--- src/rtl/npu_job_scheduler.sv ---
// Matmul job scheduler: buffers jobs in a FIFO and runs them one at a time on the
// systolic array, returning in-order responses with status and RUN cycle count.
module npu_job_scheduler #(
  parameter int unsigned DEPTH   = 4,
  parameter int unsigned AW      = 12,
  parameter int unsigned N_MAX   = 4,
  parameter int unsigned TW      = 4,
  parameter int unsigned CW      = 16,
  parameter int unsigned TIMEOUT = 255
) (
  input  logic                       clk,
  input  logic                       rst,
  input  logic                       cmd_valid,
  output logic                       cmd_ready,
  input  logic [AW-1:0]              cmd_addr_a,
  input  logic [AW-1:0]              cmd_addr_b,
  input  logic [AW-1:0]              cmd_addr_c,
  input  logic [3:0]                 cmd_n,
  input  logic [TW-1:0]              cmd_tag,
  output logic                       arr_new_data,
  output logic [AW-1:0]              arr_addr_a,
  output logic [AW-1:0]              arr_addr_b,
  output logic [AW-1:0]              arr_addr_c,
  output logic [3:0]                 arr_n,
  input  logic                       arr_done,
  output logic                       arr_abort,
  output logic                       rsp_valid,
  input  logic                       rsp_ready,
  output logic [TW-1:0]              rsp_tag,
  output logic [1:0]                 rsp_status,
  output logic [CW-1:0]              rsp_cycles,
  output logic [$clog2(DEPTH):0]     queue_count,
  output logic                       idle
);

  localparam int unsigned PW = $clog2(DEPTH);
  localparam int unsigned QW = PW + 1;
  localparam int unsigned EW = 3 * AW + 4 + TW;
  localparam logic [3:0]    N_LIMIT = 4'(N_MAX);
  localparam logic [CW-1:0] TO_CNT  = CW'(TIMEOUT);
  localparam logic [QW-1:0] FULL_CNT = QW'(DEPTH);

  typedef enum logic [1:0] {
    IDLE,
    LAUNCH,
    RUN,
    RESP
  } state_t;

  state_t         state;
  logic [EW-1:0]  mem [DEPTH];
  logic [PW-1:0]  wr_ptr;
  logic [PW-1:0]  rd_ptr;
  logic [QW-1:0]  count;
  logic           push;
  logic           pop;
  logic [AW-1:0]  head_a;
  logic [AW-1:0]  head_b;
  logic [AW-1:0]  head_c;
  logic [3:0]     head_n;
  logic [TW-1:0]  head_tag;
  logic [TW-1:0]  job_tag;
  logic [CW-1:0]  cnt;
  logic [CW-1:0]  cnt_inc;

  assign cmd_ready   = (count != FULL_CNT);
  assign push        = cmd_valid && cmd_ready;
  assign pop         = (state == IDLE) && (count != '0);
  assign queue_count = count;
  assign idle        = (state == IDLE) && (count == '0);
  assign cnt_inc     = cnt + CW'(1);

  assign {head_a, head_b, head_c, head_n, head_tag} = mem[rd_ptr];

  always_ff @(posedge clk) begin
    if (push) begin
      mem[wr_ptr] <= {cmd_addr_a, cmd_addr_b, cmd_addr_c, cmd_n, cmd_tag};
    end
  end

  // Storage is written at the accept edge, so the earliest pop is the next edge.
  always_ff @(posedge clk or negedge rst) begin
    if (!rst) begin
      wr_ptr <= '0;
      rd_ptr <= '0;
      count  <= '0;
    end else begin
      if (push) wr_ptr <= wr_ptr + PW'(1);
      if (pop)  rd_ptr <= rd_ptr + PW'(1);
      case ({push, pop})
        2'b10:   count <= count + QW'(1);
        2'b01:   count <= count - QW'(1);
        default: count <= count;
      endcase
    end
  end

  always_ff @(posedge clk or negedge rst) begin
    if (!rst) begin
      state        <= IDLE;
      arr_new_data <= 1'b0;
      arr_abort    <= 1'b0;
      arr_addr_a   <= '0;
      arr_addr_b   <= '0;
      arr_addr_c   <= '0;
      arr_n        <= '0;
      job_tag      <= '0;
      cnt          <= '0;
      rsp_valid    <= 1'b0;
      rsp_tag      <= '0;
      rsp_status   <= '0;
      rsp_cycles   <= '0;
    end else begin
      arr_new_data <= 1'b0;
      arr_abort    <= 1'b0;
      case (state)
        IDLE: begin
          if (pop) begin
            arr_addr_a <= head_a;
            arr_addr_b <= head_b;
            arr_addr_c <= head_c;
            arr_n      <= head_n;
            job_tag    <= head_tag;
            if (head_n == 4'd0 || head_n > N_LIMIT) begin
              rsp_valid  <= 1'b1;
              rsp_tag    <= head_tag;
              rsp_status <= 2'b10;
              rsp_cycles <= '0;
              state      <= RESP;
            end else begin
              arr_new_data <= 1'b1;
              state        <= LAUNCH;
            end
          end
        end
        LAUNCH: begin
          cnt   <= '0;
          state <= RUN;
        end
        RUN: begin
          cnt <= cnt_inc;
          // Completion takes priority over a timeout landing on the same edge.
          if (arr_done) begin
            rsp_valid  <= 1'b1;
            rsp_tag    <= job_tag;
            rsp_status <= 2'b00;
            rsp_cycles <= cnt_inc;
            state      <= RESP;
          end else if (cnt_inc == TO_CNT) begin
            rsp_valid  <= 1'b1;
            rsp_tag    <= job_tag;
            rsp_status <= 2'b01;
            rsp_cycles <= TO_CNT;
            arr_abort  <= 1'b1;
            state      <= RESP;
          end
        end
        RESP: begin
          if (rsp_ready) begin
            rsp_valid <= 1'b0;
            state     <= IDLE;
          end
        end
        default: state <= IDLE;
      endcase
    end
  end

endmodule
--- config.mk ---
export PLATFORM = asap7
export DESIGN_NAME = npu_job_scheduler
export DESIGN_NICKNAME = d
export VERILOG_FILES = /design/src/rtl/npu_job_scheduler.sv
export SDC_FILE = /design/constraint.sdc
export NUM_CORES = 1
export LEC_CHECK = 0
export BUFFER_PORTS_ARGS = -buffer_cell BUFx2_ASAP7_75t_R
export CAP_MARGIN = 0
export CELL_PAD_IN_SITES_DETAIL_PLACEMENT = 0
export CELL_PAD_IN_SITES_GLOBAL_PLACEMENT = 1
export CORE_MARGIN = 1
export CORE_UTILIZATION = 45
export CORNER = WC
export CTS_BUF_LIST = BUFx8_ASAP7_75t_R
export DETAILED_ROUTE_END_ITERATION = 12
export MAX_ROUTING_LAYER = M5
export PLACE_DENSITY_LB_ADDON = 0.05
export SYNTH_ARGS = -nofsm -noshare
export SYNTH_HDL_FRONTEND = slang
export SYNTH_SLANG_ARGS = --single-unit
export TNS_END_PERCENT = 1
--- constraint.sdc ---
# times in ps, capacitances in fF
create_clock -name clk -period 505 [get_ports clk]
set_input_delay 151.5 -clock clk [delete_from_list [all_inputs] [get_ports clk]]
set_output_delay 151.5 -clock clk [all_outputs]
set_load 0.5 [all_outputs]
## Word level (Yosys, flattened, before mapping)

Memory sizes are Yosys's and may differ from the RTL's.
Index checks and enable logic that the tools add are counted.

| word-level totals | value |
|---|---|
| logic and storage cells | 87 |
| RAM bits | 176 |
| input port bits | 49 |
| latch bits | 0 |
| output and inout bits | 70 |
| memory bits (read-only) | 0 |
| register bits | 94 |
| memories kept | 1 |

Memories:

| memory | words | bits a word | rd ports | clocked after Yosys merged registers in | wr ports | line | source |
|---|---|---|---|---|---|---|---|
| mem | 4 | 44 | 1 | 0 | 1 | 51 | `logic [EW-1:0] mem [DEPTH];` |

| operators by class | value |
|---|---|
| equal/unequal tests | 11 |
| muxes and demuxes | 37 |
| multiply operators | 0 |
| bitwise logic cells | 0 |
| divide/modulo/power cells | 0 |
| reductions and logical operators | 16 |
| order comparisons | 1 |
| shift-type cells | 0 |
| add/sub/neg operators | 5 |

Operator list:

| operator | count |
|---|---|
| two-way mux 16 bit | 4 |
| case mux 16 bit (2 select lines) | 2 |
| two-way mux 2 bit | 9 |
| adder 16 x 1 -> 16 bit (second input constant) | 1 |
| == test 16 x 8 -> 1 bit (second input constant) | 1 |
| two-way mux 4 bit | 4 |
| two-way mux 1 bit | 13 |
| case mux 2 bit (4 select lines) | 1 |
| case mux 4 bit (2 select lines) | 1 |
| == test 2 bit (second input constant) | 3 |
| != test 3 bit (second input constant) | 2 |
| case mux 3 bit (2 select lines) | 1 |
| nonzero test 2 bit | 3 |
| nonzero test 3 bit | 2 |
| AND reduction 5 bit | 1 |
| adder 2 x 1 -> 2 bit (second input constant) | 2 |
| == test 2 x 1 -> 1 bit (second input constant) | 2 |
| > comparator 4 x 3 -> 1 bit (second input constant) | 1 |
| zero test 4 bit | 1 |
| != test 2 bit (second input constant) | 2 |
| case mux 2 bit (2 select lines) | 1 |
| AND reduction 4 bit | 1 |
| adder 3 x 1 -> 3 bit (second input constant) | 1 |
| logical AND 1 bit | 3 |
| 8 further kinds | 8 |

## Longest topological paths before layout

Gate-level depths: netlist of the first run.
An unclocked memory read counts as a cell.

| logic depth | value |
|---|---|
| word-level depth | 6 |
| gate-level depth with buffers | 10 |
| mapped depth without buffers | 7 |

## Worst setup path before layout of the first run

Ideal clock, no wire load.

| timing | value |
|---|---|
| kind | reg2reg |
| start point | register cnt[2] |
| end point | register rsp_cycles[10] |
| stages on the path, launching flop included | 10 |
| clock period less this slack | 577.2 ps |
| data required time | 472.0 ps |
| path slack | -72.2 ps |
| library setup time | 33.0 ps |
| data arrival time | 544.2 ps |
| cells stage by stage | DFFASRHQNx1 > OR5x1 > BUFx6f > OR2x2 > OA21x2 > OA221x2 > AOI21x1 > OR3x2 > AO32x1 > BUFx3 |

| between the ends | value |
|---|---|
| cells in the longest elaborated chain, start to end | 4 |
| elaborated cells on any way between the ends | 6 |
| those cells by class | add/sub (1); eq/ne (2); mux (2); reduce/logical (1) |

Ends and longest elaborated chain:

| element | line | source |
|---|---|---|
| from (decl) | 63 | `logic [CW-1:0] cnt;` |
| from (signal assigned) | 141 | `cnt <= cnt_inc;` |
| adder 16 x 1 -> 16 bit * | 71 | `assign cnt_inc = cnt + CW'(1);` |
| == test 16 x 8 -> 1 bit | 149 | `end else if (cnt_inc == TO_CNT) begin` |
| != test 3 bit (no source line) | -- |  |
| AND reduction 4 bit (no source line) | -- |  |
| to (signal assigned) | 147 | `rsp_cycles <= cnt_inc;` |
| to (decl) | 31 | `output logic [CW-1:0] rsp_cycles,` |

Mark *: on every way between the ends. The rest lies on a longest branch, timed or not.
A chain may end at the register's enable or synchronous reset.

## Worst setup path after layout of the first run

| timing | value |
|---|---|
| start point | register cnt[0] |
| end point | register rsp_cycles[7] |

Same word-level chain as after synthesis.

==> results.json, run 1 <==
{
  "outcome": "complete, but fails checks",
  "violations": "negative setup slack",
  "viasPerCell": 7.026,
  "slowest_stage": "OR5x1",
  "leakage_nw": 2156,
  "portBuffers": 118,
  "dieArea_um2": 485.9,
  "ys_warn_count": 1,
  "clock_latency_ps": 119,
  "wl_per_cell_um": 2.207,
  "tightestPinTransition_ps": 184.6,
  "nets": 1593,
  "fin_ws_ps": -42.40,
  "fmax_ghz": 1.827,
  "hold_path.class": "input pin to asynchronous set/reset pin",
  "pwr-share-seq": 0.406,
  "max_cap_violations": 0,
  "avgSynthCellArea_um2": 0.1367,
  "critPathMaxFanout": 13,
  "multi_input_area_um2": 80.82,
  "p_total_mw": 2.576,
  "globalRouteOverflowTotal": 0,
  "drcViolationCount": 0,
  "cp-start-kind": "flop",
  "wirelength_um": 3790,
  "relSlewSlack": 0.4231,
  "fp.dieH_um": 22.04,
  "grt_pass1_vias": 11240,
  "htreeDepth": 2,
  "syn_area_um2": 180.8,
  "drive_gt1_frac": 0.2521,
  "regArea_um2": 86.96,
  "n_antenna_cell": 0,
  "final_max_slew_viol_count": 0,
  "finalSetupViolCount": 27,
  "yosysSeqAreaShare": 0.4809,
  "hold_viol_final": 0,
  "cp.arrival_ps": 628,
  "pwr-share-clk": 0.164,
  "synth_cell_types": 36,
  "drt_pass1_iterations": 4,
  "ant_nets": 0,
  "dieWidth_um": 22.04,
  "route.vias.total": 12060,
  "holdWs_ps": 41.69,
  "rows": 73,
  "grt_pass1_wl_um": 5914,
  "path_clk_slew_ps": 21,
  "pre_cts_slack_ps": -39.22,
  "drt_iter0_drc": 227,
  "rsz0062_at_grt": "true",
  "critical_path.max_stage_delay_ps": 105,
  "final_common_cell": "AO21x1",
  "fin_worst_skew_ps": 9.654,
  "ir_drop_v": 0.003476,
  "io_pins": 119,
  "swShare": 0.3374,
  "period_share": 1.084,
  "synth-main-ff-cell": "DFFHQNx1",
  "switchingPower_mw": 0.8691,
  "syn_to_final_growth_pct": 13.73,
  "layout_common_cells": "224 x AO21x1, 188 x NOR2x1, 176 x DFFHQNx1",
  "power_density_nw_per_um2": 12520,
  "start_util": 0.4591,
  "crit_chain": "OR5x1, OR3x1, AOI211x1, OA221x2, AOI21x1, BUFx3, OR4x1, OAI21x1",
  "cts_root_buf": "BUFx8",
  "clock-sinks": 270,
  "coreArea_um2": 393.8,
  "grt_max_degree": 59,
  "reg2reg_slack_ps": -42,
  "ys_ff_latch": 270,
  "endpoint_kind": "flop",
  "hpwl_um": 2528,
  "async_reset_ff_frac": 0.3481,
  "path_class": "flop to flop",
  "cts_tree": "built",
  "finalCriticalPeriod_ps": 547.4,
  "grt_usage": 0.1234,
  "gp_congestion": 0.5996,
  "comb_power_share": 0.430,
  "required_ps": 586,
  "postLayoutCoreUtil": 0.5222,
  "fill_cells": 2102,
  "cts_buffer_depth": 3,
  "numCtsBuffers": 36,
  "p_int_mw": 1.704,
  "synth_cells": 1323
}
## Yosys cell counts (5+ instances only)
library cell	n	area (um2)
AND2x2	66	5.774
AND3x1	18	1.575
AND4x1	26	2.654
AO21x1	224	19.60
AO221x1	22	3.208
AO22x1	5	0.6561
AO32x1	12	1.400
AOI21x1	39	4.549
BUFx2	96	6.998
BUFx3	8	0.6998
DFFASRHQNx1	94	35.63
DFFHQNx1	176	51.32
INVx1	109	4.768
NAND2x1	68	5.949
NOR2x1	188	16.45
OA211x2	22	2.566
OA21x2	17	1.735
OAI21x1	30	3.499
OR2x2	15	1.312
OR3x1	39	3.412
OR4x1	14	1.429
XNOR2x2	18	2.887
## per-stage QoR
stage	std cells	setup TNS, ps	area [um2]
floorplan	1416	-1417	184.9
global placement	1651	-789.4	196.6
detailed placement	1651	-841.2	196.6
CTS	1717	-909.1	205.6
global route	1717	-1225	205.6
finish	1717	-901.5	205.6
## timing repair
item,CTS,global route
setup endpoints to repair,27,30
pin swaps,5,2
setup buffers,1,0
hold buffers,0,0
resized for setup,4,1
## kinds of logic (layout without fill, tap and decap cells)
logic type,count (synthesis),count (layout),share of synthesized area
AND/OR/NAND/NOR,441,441,0.2189
AO/OA/AOI/OAI,376,376,0.2114
flip-flops,270,270,0.4809
buffers and inverters,217,372,0.07266
XOR/XNOR,18,18,0.01597
other,1,94,0.0002419
## cell type report
class,count,area share
clock buffers,44,0.03744
clock inverters,21,0.005601
inverters,109,0.02340
multi-input cells,835,0.3930
flip-flops and latches,270,0.4229
well taps,146,0.02070
tie cells,94,0.01999
repair buffers,198,0.07700
## worst max-delay path, delay by kind of cell, from the launching register on
family / cells / cell delay (ps)
compound gates: 4 / 122
buf+inv: 1 / 55
simple gates: 3 / 239
flops: 1 / 91
## sequential cells by signal (all words and copies together) (netlist names)
register	count
mem	176
cnt	16
rsp_cycles	16
arr_addr_a	12
arr_addr_b	12
arr_addr_c	12
arr_n	4
job_tag	4
rsp_tag	4
queue_count	3
rd_ptr	2
rsp_status	2
state	2
wr_ptr	2
arr_abort	1
arr_new_data	1
rsp_valid	1
## power groups by stage
stage          logic, mW  clock network (mW)  registers [mW]
2_1_floorplan      0.938                   0            1.05
3_3_place_gp        1.10                   0            1.06
3_5_place_dp        1.11                   0            1.06
4_1_cts             1.12               0.428            1.05
5_1_grt             1.18               0.447            1.06
6_report            1.11               0.422            1.05
## final timing paths
path,start,to,cells past startpoint
worst max-delay path,cnt[0]$_DFFE_PN0P_,rsp_cycles[7]$_DFFE_PN0P_,8
worst min-delay path,rst,arr_n[0]$_DFFE_PN0P_,1
worst max register to register,cnt[0]$_DFFE_PN0P_,rsp_cycles[7]$_DFFE_PN0P_,8
worst min register to register,rsp_cycles[2]$_DFFE_PN0P_,rsp_cycles[2]$_DFFE_PN0P_,1
max in group asynchronous,rst,arr_addr_c[9]$_DFFE_PN0P_,2
min in group clk,cmd_addr_c[1],mem[0][9]$_DFFE_PP_,2
## routing by layer
layer / vias to the layer above / global-route usage / wire, um
M1: 4752 / - / -
M2: 6723 / 0.2200 / 1587
M3: 470 / 0.1956 / 1856
M4: 118 / 0.02168 / 229
M5: 0 / 0.02436 / 117
M6: 0 / - / 0
M7: - / - / 0
(Power assumes the default switching activity.)
==> run 2: changes to the inputs <==
--- a/config.mk
+++ b/config.mk
@@ -10,7 +10,7 @@
 export CELL_PAD_IN_SITES_DETAIL_PLACEMENT = 0
 export CELL_PAD_IN_SITES_GLOBAL_PLACEMENT = 1
 export CORE_MARGIN = 1
-export CORE_UTILIZATION = 45
+export CORE_UTILIZATION = 30
 export CORNER = WC
 export CTS_BUF_LIST = BUFx8_ASAP7_75t_R
 export DETAILED_ROUTE_END_ITERATION = 12
==> results.json, run 2 (synthesis results as in run 1) <==
{
  "path_clk_slew_ps": 23,
  "clock-sinks": 270,
  "layout_common_cells": "224 x AO21x1, 187 x NOR2x1, 176 x DFFHQNx1",
  "n_antenna_cell": 0,
  "largest_register_ff_count": 176,
  "clock_latency_ps": 120,
  "fin_worst_skew_ps": 7.984,
  "wl_m4_um": 215,
  "tightestPinTransition_ps": 217.0,
  "coreArea_um2": 595.7,
  "io_pins": 119,
  "nets": 1597,
  "syn_to_final_growth_pct": 14.78,
  "reg2reg_slack_ps": -36,
  "leakage_nw": 2173,
  "fmax_ghz": 1.849,
  "gp_congestion": 0.5702,
  "top_register": "mem",
  "cts_tree": "built",
  "ir_drop_v": 0.002597,
  "cts_buffer_depth": 3,
  "finalSetupViolCount": 27,
  "wirelength_um": 4299,
  "globalRouteOverflowTotal": 0,
  "dieWidth_um": 26.55,
  "rsz0062_at_grt": "true",
  "grt_max_degree": 65,
  "wl_per_cell_um": 2.448,
  "hold_viol_final": 0,
  "hpwl_um": 2719,
  "dieArea_um2": 704.8,
  "rows": 90,
  "m2Wirelength_um": 1919,
  "p_int_mw": 1.729,
  "ant_nets": 0,
  "fin_ws_ps": -35.78,
  "final_common_cell": "AO21x1",
  "hold_path.class": "input pin to asynchronous set/reset pin",
  "period_share": 1.071,
  "switchingPower_mw": 0.8842,
  "cts_root_buf": "BUFx8",
  "violations": "negative setup slack",
  "required_ps": 613,
  "drt_iter0_drc": 216,
  "fp.dieH_um": 26.55,
  "path_class": "flop to flop",
  "outcome": "complete, but fails checks",
  "portBuffers": 118,
  "max_cap_violations": 0,
  "finalCriticalPeriod_ps": 540.8,
  "start_util": 0.3035,
  "grt_usage": 0.09555,
  "grt_pass1_wl_um": 6486,
  "swShare": 0.3381,
  "drt_pass1_iterations": 3,
  "comb_power_share": 0.428,
  "grt_pass1_vias": 11360,
  "endpoint_kind": "flop",
  "htreeDepth": 2,
  "final_max_slew_viol_count": 0,
  "pwr-share-seq": 0.400,
  "p_total_mw": 2.615,
  "power_density_nw_per_um2": 12600,
  "route.vias.total": 11980,
  "top_regs": "mem: 176 flops, cnt: 16 flops, rsp_cycles: 16 flops",
  "cp-start-kind": "flop",
  "viasPerCell": 6.823,
  "numCtsBuffers": 39,
  "route.m3.wl_um": 2033,
  "pre_cts_slack_ps": -60.04,
  "drive_gt1_frac": 0.2538,
  "pwr-share-clk": 0.172,
  "drcViolationCount": 0,
  "critPathMaxFanout": 14,
  "cp.arrival_ps": 649,
  "relSlewSlack": 0.3219
}
==> run 2: cell types whose count changed in the layout (fill, tap and decap cells not counted), moves of 2 or more <==
cell,delta
BUFx8,+6
BUFx6f,-2
AND3x1,+2
BUFx5,+3
BUFx2,-2
==> run 2: final cells by class <==
cell class,instances,area [um2]
Clock inverter,21,1.108
Timing Repair Buffer,199,16.10
Fill cell,2932,388.2
Multi-Input combinational cell,835,80.80
Inverter,109,4.811
Clock buffer,48,8.398
Tap cell,180,5.249
Tie cell,94,4.112
Sequential cell,270,86.96
==> run 2: what timing repair did <==
| action | in CTS | in global routing |
|---|---|---|
| setup endpoints to repair | 31 | 36 |
| pin swaps | 11 | 3 |
| gates resized for setup | 7 | 3 |
| gates cloned | 0 | 0 |
| setup buffers | 5 | 0 |
| hold buffers | 0 | 0 |
==> run 2: power by group through the flow <==
| stage | logic, mW | registers (mW) | clock network, mW |
|---|---|---|---|
| 6_report | 1.12 | 1.05 | 0.449 |
| 5_1_grt | 1.20 | 1.06 | 0.481 |
| 4_1_cts | 1.14 | 1.05 | 0.460 |
| 3_5_place_dp | 1.12 | 1.07 | 0 |
| 3_3_place_gp | 1.12 | 1.07 | 0 |
| 2_1_floorplan | 0.938 | 1.05 | 0 |
==> run 2: metal layers <==
| metal | global-route usage | share of wire |
|---|---|---|
| M3 | 0.1456 | 0.47 |
| M2 | 0.1751 | 0.45 |
| M7 | - | 0 |
| M5 | 0.01882 | 0.030 |
| M4 | 0.01841 | 0.050 |
| M6 | - | 0 |
==> run 2: critical path: stages, from the launching register on <==
cell and delay, ps:
DFFASRHQNx1 91, OR5x1 104, OR3x1 66, AND4x1 39, OA221x2 59, AOI21x1 41
BUFx6f 49, NOR2x2 22, OA211x2 53
==> run 2: final timing paths <==
kind                                           start                   endpoint  cells after the start
hold reg to reg            rsp_cycles[5]$_DFFE_PN0P_  rsp_cycles[5]$_DFFE_PN0P_                      1
setup / recovery                  cnt[4]$_DFFE_PN0P_      rsp_valid$_DFFE_PN0P_                      8
max in group asynchronous                        rst         cnt[3]$_DFFE_PN0P_                      2
setup reg to reg                  cnt[4]$_DFFE_PN0P_      rsp_valid$_DFFE_PN0P_                      8
min in group clk                       cmd_addr_a[5]       mem[2][37]$_DFFE_PP_                      2
hold / removal                                   rst     job_tag[2]$_DFFE_PN0P_                      1
==> run 2: through the flow <==
step	TNS [ps]	hold WS [ps]	util	cells	instance area, um2
2_1_floorplan	-1417	79.07	-	1416	184.9
3_3_place_gp	-882.6	82.85	0.3313	1682	197.4
3_5_place_dp	-961.3	83.10	0.3313	1682	197.4
4_1_cts	-774.0	59.26	0.3482	1756	207.4
5_1_grt	-1207	56.68	0.3484	1756	207.5
6_report	-726.7	57.78	0.3484	1756	207.5
==> run 3: changes to the inputs <==
--- a/config.mk
+++ b/config.mk
@@ -16,6 +16,7 @@
 export DETAILED_ROUTE_END_ITERATION = 12
 export MAX_ROUTING_LAYER = M5
 export PLACE_DENSITY_LB_ADDON = 0.05
+export SKIP_CTS_REPAIR_TIMING = 1
 export SYNTH_ARGS = -nofsm -noshare
 export SYNTH_HDL_FRONTEND = slang
 export SYNTH_SLANG_ARGS = --single-unit
==> results.json, run 3 (synthesis results as in run 1) <==
{
  "numCtsBuffers": 39,
  "critPathMaxFanout": 14,
  "grt_usage": 0.09542,
  "crit_buf_inv": 2,
  "grt_pass1_vias": 11330,
  "fill_cells": 2927,
  "grt_pass1_wl_um": 6476,
  "cts_buffer_depth": 3,
  "hpwl_um": 2719,
  "crit_chain": "OR5x1, BUFx3, NAND2x1, AND4x1, OA221x2, AOI21x1, BUFx6f, OR4x1, OAI21x1",
  "globalRouteOverflowTotal": 0,
  "start_util": 0.3035,
  "route.vias.total": 11920,
  "final_common_cell": "AO21x1",
  "coreArea_um2": 595.7,
  "viasPerCell": 6.800,
  "syn_to_final_growth_pct": 14.63,
  "n_antenna_cell": 0,
  "top_register": "mem",
  "nets": 1594,
  "period_share": 1.077,
  "drt_pass1_iterations": 3,
  "portBuffers": 118,
  "clock-sinks": 270,
  "final_max_slew_viol_count": 0,
  "gp_congestion": 0.5702,
  "top_regs": "mem: 176 flops, cnt: 16 flops, rsp_cycles: 16 flops",
  "path_class": "flop to flop",
  "clock_latency_ps": 120,
  "max_cap_violations": 0,
  "grt_max_degree": 65,
  "drcViolationCount": 0,
  "postLayoutCoreUtil": 0.3479,
  "leakage_nw": 2169,
  "tightestPinTransition_ps": 212.2,
  "dieWidth_um": 26.55,
  "io_pins": 119,
  "rows": 90,
  "cp.arrival_ps": 628,
  "drt_iter0_drc": 222,
  "violations": "negative setup slack",
  "finalSetupTns_ps": -816.3,
  "drive_gt1_frac": 0.2524,
  "htreeDepth": 2,
  "layout_common_cells": "224 x AO21x1, 187 x NOR2x1, 176 x DFFHQNx1",
  "hold_viol_final": 0,
  "fin_worst_skew_ps": 7.967,
  "dieArea_um2": 704.8,
  "rsz0062_at_grt": "true",
  "crit_family": "simple AND/OR/NAND/NOR gates",
  "fmax_ghz": 1.839,
  "ir_drop_v": 0.002597,
  "wirelength_um": 4294,
  "path_clk_slew_ps": 23,
  "endpoint_kind": "flop",
  "slowest_stage": "OR5x1",
  "fin_ws_ps": -38.78,
  "cts_tree": "built",
  "outcome": "complete, but fails checks",
  "wl_per_cell_um": 2.450,
  "ant_nets": 0,
  "cp-start-kind": "flop",
  "largest_register_ff_count": 176,
  "required_ps": 589,
  "cts_root_buf": "BUFx8",
  "critical_path.max_stage_delay_ps": 106,
  "finalSetupViolCount": 27,
  "fp.dieH_um": 26.55,
  "hold_path.class": "input pin to asynchronous set/reset pin",
  "power_density_nw_per_um2": 12600,
  "relSlewSlack": 0.3369,
  "finalCriticalPeriod_ps": 543.8
}
-- run 3: changes by cell type in the layout (fill, tap and decap cells not counted), sizes merged --
cell,before,now
BUF,247,244
-- run 3: routing by layer --
metal  share of wire  global-route usage  wire [um]  vias to the layer above
M1                 -                   -          -                     4756
M4             0.050             0.01841        216                      121
M2              0.45              0.1750       1916                     6682
M5             0.031             0.01882        131                        0
M6                 0                   -          0                        0
M7                 0                   -          0                        -
M3              0.47              0.1453       2030                      361
-- run 3: worst register-to-register path, stage delays in order, from the launching register on --
cell	delay, ps
DFFASRHQNx1	91
OR5x1	106
BUFx3	45
NAND2x1	18
AND4x1	50
OA221x2	37
AOI21x1	31
BUFx6f	46
OR4x1	70
OAI21x1	15
-- run 3: path summary, 6_finish.rpt --
check	from	end	slack [ps]	depth (start not counted)
worst min-delay path	rst	job_tag[2]$_DFFE_PN0P_	58	1
worst max-delay path	cnt[4]$_DFFE_PN0P_	rsp_tag[1]$_DFFE_PN0P_	-39	9
worst max register to register	cnt[4]$_DFFE_PN0P_	rsp_tag[1]$_DFFE_PN0P_	-39	9
min in group clk	cmd_addr_a[5]	mem[2][37]$_DFFE_PP_	71	2
max in group asynchronous	rst	cnt[3]$_DFFE_PN0P_	289	2
worst min register to register	rsp_cycles[5]$_DFFE_PN0P_	rsp_cycles[5]$_DFFE_PN0P_	82	1
-- run 3: report_power, final --
part,switching [mW],internal [mW],leakage (nW)
clock,0.190,0.258,170
sequential,0.159,0.890,742
combinational,0.534,0.577,1260
total,0.883,1.73,2170
-- run 3: per-stage QoR --
stage	total power, mW	cell area, um2	hold slack (ps)	cells	worst slack [ps]
final	2.611	207.3	58.00	1753	-38.78
after floorplan	1.986	184.9	79.07	1416	-66.59
after detailed placement	2.190	197.4	83.10	1682	-60.04
after global routing	2.738	207.3	56.68	1753	-54.71
after global placement	2.190	197.4	82.85	1682	-58.24
after CTS	2.642	206.9	59.26	1751	-64.68
-- run 3: layout make-up --
class                      count  area, um2  area share
clock inverter                21      1.108    0.005346
clock buffer                  48      8.398     0.04052
multi-input combinational    835      80.76      0.3897
sequential                   270      86.96      0.4196
inverter                     109      4.811     0.02321
tie                           94      4.112     0.01984
tap                          180      5.249     0.02533
timing repair buffer         196      15.86     0.07654
